`src/rtl/controle_ula_if.sv`:
```
// rtl/controle_ula_if.sv - instruction handshake and register/ULA control bundle for controle_ula
// Optional instr_count signal present when CONTROLE_INSTR_COUNT_EN is defined.
interface controle_ula_if #(
  parameter int WIDTH = 4
);
  logic             instr_valid;
  logic             instr_ready;
  logic [3:0]       instr_opcode;
  logic [WIDTH-1:0] instr_dado;
  logic [WIDTH-1:0] barramento;
  logic [1:0]       Tx;
  logic [1:0]       Ty;
  logic [1:0]       Tz;
  logic [1:0]       ula_sel;
  logic             done;
  logic             erro;
`ifdef CONTROLE_INSTR_COUNT_EN
  logic [7:0]       instr_count;

  modport slave (
    input  instr_valid, instr_opcode, instr_dado,
    output instr_ready, barramento, Tx, Ty, Tz, ula_sel, done, erro, instr_count
  );
  modport master (
    output instr_valid, instr_opcode, instr_dado,
    input  instr_ready, barramento, Tx, Ty, Tz, ula_sel, done, erro, instr_count
  );
`else
  modport slave (
    input  instr_valid, instr_opcode, instr_dado,
    output instr_ready, barramento, Tx, Ty, Tz, ula_sel, done, erro
  );
  modport master (
    output instr_valid, instr_opcode, instr_dado,
    input  instr_ready, barramento, Tx, Ty, Tz, ula_sel, done, erro
  );
`endif
endinterface

```
`src/rtl/controle_ula.sv`:
```
// rtl/controle_ula.sv - Moore instruction sequencer driving X/Y/Z control codes and ULA select
// Optional retired-instruction counter enabled by CONTROLE_INSTR_COUNT_EN.
module controle_ula #(
  parameter int WIDTH       = 4,
  parameter int EXEC_CYCLES = 1
) (
  input logic           clock,
  input logic           reset,
  controle_ula_if.slave bus
);
  localparam logic [1:0] T_CLEAR = 2'd0;
  localparam logic [1:0] T_LOAD  = 2'd1;
  localparam logic [1:0] T_HOLD  = 2'd2;
  localparam logic [3:0] EXEC_LAST = 4'(EXEC_CYCLES - 1);

  if (EXEC_CYCLES < 1 || EXEC_CYCLES > 15) begin : g_bad_exec_cycles
    $error("controle_ula: EXEC_CYCLES must be in 1..15");
  end

  typedef enum logic [2:0] {
    S_IDLE, S_DECODE, S_LOAD, S_CLEAR, S_EXEC, S_WRITE, S_DONE
  } state_t;

  state_t           state, state_n;
  logic [3:0]       opcode_q;
  logic [WIDTH-1:0] dado_q;
  logic [1:0]       sel_q;
  logic [3:0]       cnt_q;
  logic             ready;
  logic             accept;
  logic [1:0]       tx, ty, tz;
  logic [WIDTH-1:0] bus_d;

  assign ready  = (state == S_IDLE) && !reset;
  assign accept = bus.instr_valid && ready;

  always_ff @(posedge clock or posedge reset) begin
    if (reset) begin
      state    <= S_IDLE;
      opcode_q <= '0;
      dado_q   <= '0;
      sel_q    <= '0;
      cnt_q    <= '0;
    end else begin
      state <= state_n;
      if (accept) begin
        opcode_q <= bus.instr_opcode;
        dado_q   <= bus.instr_dado;
      end
      // ula_sel is latched on EXEC entry so it persists after the operation
      if (state == S_DECODE && state_n == S_EXEC) begin
        sel_q <= opcode_q[1:0];
        cnt_q <= EXEC_LAST;
      end else if (state == S_EXEC && cnt_q != 4'd0) begin
        cnt_q <= cnt_q - 4'd1;
      end
    end
  end

  always_comb begin
    state_n = state;
    case (state)
      S_IDLE:   if (accept) state_n = S_DECODE;
      S_DECODE: begin
        if (opcode_q == 4'd1 || opcode_q == 4'd2) state_n = S_LOAD;
        else if (opcode_q == 4'd3)                state_n = S_CLEAR;
        else if (opcode_q[3:2] == 2'b01)          state_n = S_EXEC;
        else                                      state_n = S_DONE;
      end
      S_LOAD, S_CLEAR, S_WRITE: state_n = S_DONE;
      S_EXEC:   if (cnt_q == 4'd0) state_n = S_WRITE;
      S_DONE:   state_n = S_IDLE;
      default:  state_n = S_IDLE;
    endcase
  end

  // Reset forces CLEAR so the external registers clear on every edge it is held
  always_comb begin
    tx    = T_HOLD;
    ty    = T_HOLD;
    tz    = T_HOLD;
    bus_d = '0;
    if (reset) begin
      tx = T_CLEAR;
      ty = T_CLEAR;
      tz = T_CLEAR;
    end else begin
      case (state)
        S_LOAD: begin
          bus_d = dado_q;
          if (opcode_q[1:0] == 2'd1) tx = T_LOAD;
          else                       ty = T_LOAD;
        end
        S_CLEAR: begin
          tx = T_CLEAR;
          ty = T_CLEAR;
          tz = T_CLEAR;
        end
        S_WRITE: tz = T_LOAD;
        default: ;
      endcase
    end
  end

  assign bus.instr_ready = ready;
  assign bus.barramento  = bus_d;
  assign bus.Tx          = tx;
  assign bus.Ty          = ty;
  assign bus.Tz          = tz;
  assign bus.ula_sel     = sel_q;
  assign bus.done        = (state == S_DONE);
  assign bus.erro        = (state == S_DONE) && opcode_q[3];

`ifdef CONTROLE_INSTR_COUNT_EN
  logic [7:0] count_q;

  always_ff @(posedge clock or posedge reset) begin
    if (reset) count_q <= 8'd0;
    else if (state == S_DONE) count_q <= count_q + 8'd1;
  end

  assign bus.instr_count = count_q;
`endif
endmodule

```
`src/flat_wrapper.sv`:
```
// flat-port wrapper written by rule: the top's interface ports become plain ports
module controle_ula_flat 
#(
  parameter int WIDTH       = 4,
  parameter int EXEC_CYCLES = 1
)
  (clock, reset, bus_instr_valid, bus_instr_opcode, bus_instr_dado, bus_instr_ready, bus_barramento, bus_Tx, bus_Ty, bus_Tz, bus_ula_sel, bus_done, bus_erro);
  controle_ula_if #(.WIDTH(WIDTH)) bus_i ();
  input logic clock;
  input logic reset;
  input wire logic [$bits(bus_i.instr_valid)-1:0] bus_instr_valid;
  input wire logic [$bits(bus_i.instr_opcode)-1:0] bus_instr_opcode;
  input wire logic [$bits(bus_i.instr_dado)-1:0] bus_instr_dado;
  output wire logic [$bits(bus_i.instr_ready)-1:0] bus_instr_ready;
  output wire logic [$bits(bus_i.barramento)-1:0] bus_barramento;
  output wire logic [$bits(bus_i.Tx)-1:0] bus_Tx;
  output wire logic [$bits(bus_i.Ty)-1:0] bus_Ty;
  output wire logic [$bits(bus_i.Tz)-1:0] bus_Tz;
  output wire logic [$bits(bus_i.ula_sel)-1:0] bus_ula_sel;
  output wire logic [$bits(bus_i.done)-1:0] bus_done;
  output wire logic [$bits(bus_i.erro)-1:0] bus_erro;
  assign bus_i.instr_valid = bus_instr_valid;
  assign bus_i.instr_opcode = bus_instr_opcode;
  assign bus_i.instr_dado = bus_instr_dado;
  assign bus_instr_ready = bus_i.instr_ready;
  assign bus_barramento = bus_i.barramento;
  assign bus_Tx = bus_i.Tx;
  assign bus_Ty = bus_i.Ty;
  assign bus_Tz = bus_i.Tz;
  assign bus_ula_sel = bus_i.ula_sel;
  assign bus_done = bus_i.done;
  assign bus_erro = bus_i.erro;
  controle_ula #(.WIDTH(WIDTH), .EXEC_CYCLES(EXEC_CYCLES)) u_core (.clock(clock), .reset(reset), .bus(bus_i));
endmodule
```
`config.mk`:
```
export PLATFORM = ihp-sg13g2
export DESIGN_NAME = controle_ula_flat
export DESIGN_NICKNAME = d
export VERILOG_FILES = /design/src/rtl/controle_ula_if.sv /design/src/rtl/controle_ula.sv /design/src/flat_wrapper.sv
export SDC_FILE = /design/constraint.sdc
export NUM_CORES = 1
export LEC_CHECK = 0
export BUFFER_PORTS_ARGS = -buffer_cell sg13g2_buf_2
export CORE_MARGIN = 22
export CORE_UTILIZATION = 30
export CTS_BUF_LIST = sg13g2_buf_2 sg13g2_buf_4 sg13g2_buf_8
export CTS_CLUSTER_DIAMETER = 50
export CTS_CLUSTER_SIZE = 4
export DETAILED_ROUTE_END_ITERATION = 16
export MAX_ROUTING_LAYER = Metal4
export PLACE_DENSITY = 0.52
export SLEW_MARGIN = 10
export SYNTH_ARGS = -nofsm -noshare
export SYNTH_HDL_FRONTEND = slang
export SYNTH_SLANG_ARGS = --single-unit
```
`constraint.sdc`:
```
create_clock -name clock -period 2.16 [get_ports clock]
set_clock_uncertainty 0.2 [all_clocks]
set_input_delay 0.324 -clock clock [delete_from_list [all_inputs] [get_ports clock]]
set_output_delay 0.324 -clock clock [all_outputs]
set_load 0.02 [all_outputs]
```
======== Word level (Yosys, flattened, before mapping) ========
Cells that the tools add are included.
word-level totals
  bits in registers ....................... 17
  bits of input ports ..................... 11
  output and inout port bits .............. 15
  word-level logic and storage cells ...... 48
cells by class
  $add $sub $neg .......................... 1
  equal/unequal tests ..................... 12
  muxes and demuxes ....................... 18
  reduce and logical (&&, ||, !) cells .... 12
operators by type and width
  cell                 count
  $mux 4               4
  $eq 3x3->1 const B   4
  $mux 2               6
  $mux 3               4
  $pmux 2 s2           3
  $pmux 3 s4           1
  $eq 4x2->1 const B   2
  $eq 3x2->1 const B   2
  $logic_and 1x1->1    5
  $eq 2x1->1 const B   2
  $eq 4x1->1 const B   1
  $logic_not 4->1      1
  $reduce_bool 4->1    1
  $sub 4x1->4 const B  1
  $eq 3x1->1 const B   1
  $logic_not 3->1      1
  $reduce_or 3->1      1
  $reduce_bool 2->1    1
  $logic_not 1->1      1
  $logic_or 1x1->1     1

======== Depth between registers and ports, before layout ========
Gate-level depths: netlist of the first run.
  word-level depth ........................ 8
  mapped depth ............................ 5
  depth with buffers taken out ............ 4

======== Worst setup path before layout of the first run ========
OpenSTA, ideal clock, no wires.
  path type ............................... reg2out
  from .................................... register u_core.state[1]
  to ...................................... output bus_Ty[1]
  arrival ................................. 0.988 ns
  data required time ...................... 1.636 ns
  setup slack ............................. 0.648 ns
  cell stages (with the launch flop) ...... 5
  buffers on the path ..................... 1
  cell sequence ........................... dfrbpq_1 > buf_4 > nand2b_1 > nor4_1 > a21o_1
between the ends
  word-level cells in the longest chain between the ends .. 3
  elaborated cells on any way between the ends .. 4
  classes of those cells .................. 2 x eq/ne; 2 x mux
RTL lines
  what                      RTL line            text
  start: declaration        controle_ula.sv:24  state_t state, state_n;
  start signal: assignment  controle_ula.sv:45  state <= state_n;
  $eq 3x2->1                controle_ula.sv:88  case (state)
  $pmux 2 s2 *              controle_ula.sv:88
  $mux 2 *                  controle_ula.sv:83  if (reset) begin
  end: declaration          flat_wrapper.sv:17  output wire logic [$bits(bus_i.Ty)-1:0] bus_Ty;
Mark *: on every way between the ends. The rest lies on a longest branch, timed or not.

======== Final worst setup path of the first run ========
  from .................................... register u_core.state[2]
  to ...................................... output bus_Tx[1]
between the ends
  word-level cells in the longest chain between the ends .. 3
  elaborated cells on any way between the ends .. 4
  classes of those cells .................. 2 x eq/ne; 2 x mux
RTL lines
  what              RTL line            text
  $eq 3x2->1        controle_ula.sv:88
  $pmux 2 s2 *      controle_ula.sv:88
  $mux 2 *          controle_ula.sv:83
  end: declaration  flat_wrapper.sv:16  output wire logic [$bits(bus_i.Tx)-1:0] bus_Tx;
Marked as above.

==> results of run 1 <==
## layer usage
layer,wire length (µm),up-vias,GRT usage
Metal5,0,-,-
Metal4,26,0,0
Metal3,1400,4,0.0547
Metal2,1630,299,0.0829
Metal1,-,384,-
## critical path, stage by stage, from the launching register on
cell and delay, ps:
dfrbpq_1 250, nand2b_1 170, nor3_2 170, and2_1 140, a21o_1 70, buf_2 100
## Yosys cell counts (2+ instances only)
library cell	n	area share
mux2_1	10	0.11
nand2_1	3	0.014
a21o_1	2	0.016
inv_1	5	0.017
a221oi_1	3	0.028
nor4_1	2	0.014
nor2_1	9	0.041
nand2b_1	5	0.029
a21oi_1	10	0.057
and2_1	8	0.046
and4_1	2	0.018
dfrbpq_1	17	0.53
## logic make-up (layout without fill, tap and decap cells)
group | after synthesis | in the layout | synth area share
flip-flops | 17 | 17 | 0.527
AO/OA/AOI/OAI | 16 | 16 | 0.107
AND/OR/NAND/NOR | 35 | 35 | 0.210
XOR/XNOR | 1 | 1 | 0.00918
buffers and inverters | 7 | 42 | 0.0321
multiplexers | 10 | 10 | 0.115
## metrics by stage
stage,worst slack [ps],utilization,hold WS [ps],cell area (µm²),std cells
6_report,563,0.365,76.5,1900,121
5_1_grt,467,0.365,104,1900,121
3_5_place_dp,753,0.348,67.3,1810,113
4_1_cts,549,0.365,78.9,1900,121
3_3_place_gp,771,0.348,64.8,1810,113
2_1_floorplan,648,-,46.3,1580,86
## final cells by class
type | instances | area [µm²]
multi-input combinational | 62 | 697
clock inverter | 3 | 16.3
clock buffer | 5 | 72.6
timing repair buffer | 29 | 256
inverter | 5 | 27.2
sequential | 17 | 833
fill | 338 | 3300
## power groups by stage
stage                     Clock [µW]  Sequential (µW)  Combinational, µW
final                            161              715                349
after global routing             177              735                389
after detailed placement           0              718                352
after CTS                        165              717                352
after floorplan                    0              693                268
after global placement             0              717                350
## registers in the layout (all words and copies together), names as in the netlist
register / count
u_core.opcode_q: 4
u_core.dado_q: 4
u_core.cnt_q: 4
u_core.bus.ula_sel: 2
u_core.state: 3
## final timing paths
| path | slack (ps) | endpoint | start | cells after the start |
|---|---|---|---|---|
| setup / recovery | 560 | bus_Tx[1] | u_core.state[2] | 5 |
| hold / removal | 80 | u_core.cnt_q[3] | u_core.cnt_q[3] | 2 |
| setup reg to reg | 910 | u_core.cnt_q[2] | u_core.state[0] | 5 |
| hold reg to reg | 80 | u_core.cnt_q[3] | u_core.cnt_q[3] | 2 |
| max in group asynchronous | 1190 | u_core.opcode_q[1] | reset | 3 |
| min in group asynchronous | 260 | u_core.state[0] | reset | 2 |
==> impl_metrics.env, run 1 <==
export IMPL_cts_max_level=2
export IMPL_final_nets=131
export IMPL_powerDensity_nw_per_um2=644
export IMPL_end_kind="primary output"
export IMPL_die_area_um2=13600
export IMPL_tap_cells=0
export IMPL_cts_root_buf="buf_4"
export IMPL_syn_cell_area_um2=1580
export IMPL_maxSlewHeadroom=0.906
export IMPL_p_int_uw=882
export IMPL_area_growth_pct=20.3
export IMPL_clock_sinks=17
export IMPL_pwr_share_clk=0.131
export IMPL_cts_setup_buffers=0
export IMPL_syn_inst=86
export IMPL_yosysUniqueCellTypes=22
export IMPL_num_rows=19
export IMPL_routed_wl_um=3060
export IMPL_synth_ff_type="dfrbpq_1"
export IMPL_die_w_um=117
export IMPL_grt_max_degree=9
export IMPL_vias=687
export IMPL_final_cell_mix="buf_2 (25), dfrbpq_1 (17), a21oi_1 (10), mux2_1 (10), nor2_1 (9)"
export IMPL_leakage_uw=0.215
export IMPL_period_needed_ps=1600
export IMPL_grt_overflow=0
export IMPL_rsz0062_at_grt="false"
export IMPL_setup_viol=0
export IMPL_core_um2=5210
export IMPL_yosysWarningCount=1
export IMPL_antenna_found_initial=0
export IMPL_insertion_delay_ps=180
export IMPL_path_class="flop to primary output"
export IMPL_report_final_slew_viol_count=0
export IMPL_pwr_share_comb=0.285
export IMPL_drc_errors=0
export IMPL_critPathMaxFanout=8
export IMPL_viasPerCell=5.68
export IMPL_worst_pin_slew_ps=235
export IMPL_finalCritPeriodShare=0.739
export IMPL_fmax_ghz=0.626
export IMPL_first_iter_violations=13
export IMPL_ys_seq_area_frac=0.527
export IMPL_ys_ff_latch=17
export IMPL_first_pass_iters=4
export IMPL_gp_congestion=0.619
export IMPL_drv_fanout=0
export IMPL_drive_gt1_frac=0.273
export IMPL_dp_hpwl_um=2470
export IMPL_outcome="completed"
export IMPL_syn_nets=97
export IMPL_cts_buffers=5
export IMPL_report_final_hold_viol_count=0
export IMPL_ir_drop_uv=2690
export IMPL_cts_hold_fix_buffers=0
export IMPL_clock_path_buffers=2
export IMPL_cts_tree="built"
export IMPL_start_kind="flop"
export IMPL_power_uw=1220
export IMPL_fin_setup_tns_ps=0
export IMPL_initial_core_util=0.304
export IMPL_antennaDiodeCount=0
export IMPL_grt_pass1_vias=766
export IMPL_cp_arrival_ps=1070
export IMPL_cts_repair_resized=0
export IMPL_hold_class="flop to flop"
export IMPL_grt_total_usage=0.0468
export IMPL_max_cap_violations=0
export IMPL_sw_frac_of_total=0.280
export IMPL_grt_pass1_wl_um=4860
export IMPL_worstPathRequired_ps=1640
export IMPL_fp_dieH_um=117
export IMPL_final_common_cell="buf_2"
export IMPL_seqPwrFrac=0.584
export IMPL_p_switching_uw=342
export IMPL_port_buffer_count=25
export IMPL_avgSynthCellArea_um2=18.4
export IMPL_cts_clk_slew_worst_paths_ps=40
export IMPL_ant_nets=0
export IMPL_io_pins=26
export IMPL_avgRoutedWirePerCell_um=25.3
No activity file was read; power rests on OpenSTA's default activity.
==> run 2, diff against run 1 <==
Settings changed: PLACE_DENSITY 0.52 to 0.54.
Clock period 2.16 ns to 1.4 ns, I/O delays scaled along.
==> run 2 against run 1 <==
Net effect:
- first-iteration DRC count up 110%
- flip-flop and latch count unchanged
- critical path depth down 1
- non-clock buffer count up 7
- die area unchanged
- register-to-register slack worse by 820 ps
- global-route usage up 0.23 points
- sequential share of layout area down 1.4 points
- core utilization up 1.5 points
- largest cell class unchanged
==> impl_metrics.env, run 2 (synthesized netlist as in run 1, its figures left out) <==
export IMPL_core_um2=5210
export IMPL_setup_viol=0
export IMPL_fin_setup_tns_ps=0
export IMPL_start_kind="flop"
export IMPL_drv_fanout=0
export IMPL_antenna_found_initial=0
export IMPL_metal3_length_um=1500
export IMPL_metal2_length_um=1720
export IMPL_avgRoutedWirePerCell_um=25.4
export IMPL_maxSlewHeadroom=0.906
export IMPL_grt_pass1_wl_um=5050
export IMPL_cts_root_buf="buf_4"
export IMPL_place_area_um2=1820
export IMPL_wl_metal4_um=28
export IMPL_p_switching_uw=552
export IMPL_pwr_share_comb=0.307
export IMPL_die_area_um2=13600
export IMPL_gp_congestion=0.621
export IMPL_dp_hpwl_um=2560
export IMPL_end_kind="primary output"
export IMPL_hold_class="input port to flop"
export IMPL_crit_top_cell="buf_2"
export IMPL_grt_total_usage=0.0491
export IMPL_max_cap_violations=0
export IMPL_sw_frac_of_total=0.282
export IMPL_leakage_uw=0.213
export IMPL_period_needed_ps=1340
export IMPL_final_nets=138
export IMPL_vias=745
export IMPL_crit_chain="buf_2 -> buf_1 -> nor4_2 -> buf_2"
export IMPL_critPathMaxFanout=4
export IMPL_die_w_um=117
export IMPL_outcome="completed"
export IMPL_grt_max_degree=9
export IMPL_first_iter_violations=27
export IMPL_finalCritPeriodShare=0.956
export IMPL_tap_cells=0
export IMPL_r2r_slack_ps=90
export IMPL_report_final_hold_viol_count=0
export IMPL_antennaDiodeCount=0
export IMPL_num_rows=19
export IMPL_fmax_ghz=0.747
export IMPL_cp_slowest_cell="nor4_2"
export IMPL_worstPathRequired_ps=990
export IMPL_reg_top3="u_core.cnt_q: 4 flops, u_core.dado_q: 4 flops, u_core.opcode_q: 4 flops"
export IMPL_cts_clk_slew_worst_paths_ps=40
export IMPL_pwr_share_clk=0.127
export IMPL_cpPeakStageDelay_ps=210
export IMPL_hold_end="u_core.opcode_q[2]"
export IMPL_utilization=0.380
export IMPL_hold_path_depth=2
export IMPL_cp_arrival_ps=930
export IMPL_worst_pin_slew_ps=235
export IMPL_final_cell_mix="buf_2 (28), dfrbpq_1 (14), a21oi_1 (10), mux2_1 (10)"
export IMPL_drive_gt1_frac=0.328
export IMPL_area_growth_pct=25.1
export IMPL_clock_sinks=17
export IMPL_routed_wl_um=3250
export IMPL_grt_overflow=0
export IMPL_cts_tree="built"
export IMPL_ir_drop_uv=6410
export IMPL_reg2reg_to="u_core.dado_q[2]"
export IMPL_p_int_uw=1410
export IMPL_report_final_slew_viol_count=0
export IMPL_io_pins=26
export IMPL_seqPwrFrac=0.565
export IMPL_r2r_start="u_core.state[2]"
export IMPL_first_pass_iters=4
export IMPL_cts_buffers=5
export IMPL_reg2regPathDepth=5
export IMPL_ant_nets=0
export IMPL_hp_start="bus_instr_opcode[2]"
export IMPL_viasPerCell=5.82
export IMPL_final_common_cell="buf_2"
export IMPL_insertion_delay_ps=180
export IMPL_design_area_um2=1980
export IMPL_rsz0062_at_grt="false"
export IMPL_clock_path_buffers=2
export IMPL_initial_core_util=0.304
export IMPL_grt_pass1_vias=764
export IMPL_fp_dieH_um=117
export IMPL_port_buffer_count=25
export IMPL_cts_max_level=2
export IMPL_drc_errors=0
export IMPL_path_class="flop to primary output"
export IMPL_powerDensity_nw_per_um2=990
## run 2: cell count changes in the layout (fill, tap and decap cells not counted)
| cell | before | now |
|---|---|---|
| nand2b_2 | 0 | 2 |
| buf_1 | 4 | 8 |
| nor2_2 | 0 | 1 |
| nand2b_1 | 5 | 3 |
| dfrbpq_1 | 17 | 14 |
| nor2_1 | 9 | 8 |
| dfrbpq_2 | 0 | 3 |
| buf_2 | 25 | 28 |
## run 2: worst max path at each step
stage / startpoint / to
floorplan: u_core.state[1] / bus_Ty[1]
global placement: u_core.state[2] / bus_Tx[1]
detailed placement: u_core.state[2] / bus_Tx[1]
CTS: u_core.state[1] / bus_erro
global route: u_core.opcode_q[1] / bus_Ty[1]
finish: u_core.state[2] / bus_instr_ready
## run 2: metrics by stage
step	hold slack [ps]	instances	setup WS (ps)	total power (µW)
floorplan	46.3	86	2.17	1480
global placement	66.7	114	171	1650
detailed placement	64.5	114	125	1650
CTS	8.42	124	6.61	1920
global route	5.58	128	14.2	2070
finish	14.5	128	61.4	1960
## run 2: cell type report
cell class | count | area, µm²
fillers | 329 | 3230
flip-flops and latches | 17 | 838
multi-input cells | 62 | 711
repair buffers | 36 | 312
clock buffers | 5 | 72.6
inverters | 5 | 27.2
clock inverters | 3 | 16.3
## run 2: power groups by stage
stage               Sequential (µW)  Combinational (µW)  Clock (µW)
floorplan                      1070                 413           0
global placement               1110                 532           0
detailed placement             1120                 537           0
CTS                            1120                 544         256
global route                   1130                 664         277
finish                         1110                 601         250
## run 2: repair_timing
item,CTS,global route
resized for setup,1,6
setup buffers,2,4
hold buffers,0,0
setup endpoints to repair,7,9
pin swaps,1,0
## run 2: worst max-delay path, delay by kind of cell (launching register included)
family	cells	cell delay [ps]
buf+inv	3	340
flops	1	190
simple gates	1	210
## run 2: routing by layer
metal   part of all wire  GRT usage  up-vias
Metal1                 -          -      397
Metal2              0.53     0.0836      342
Metal3              0.46     0.0599        6
Metal4            0.0086          0        0
Metal5                 0          -        -
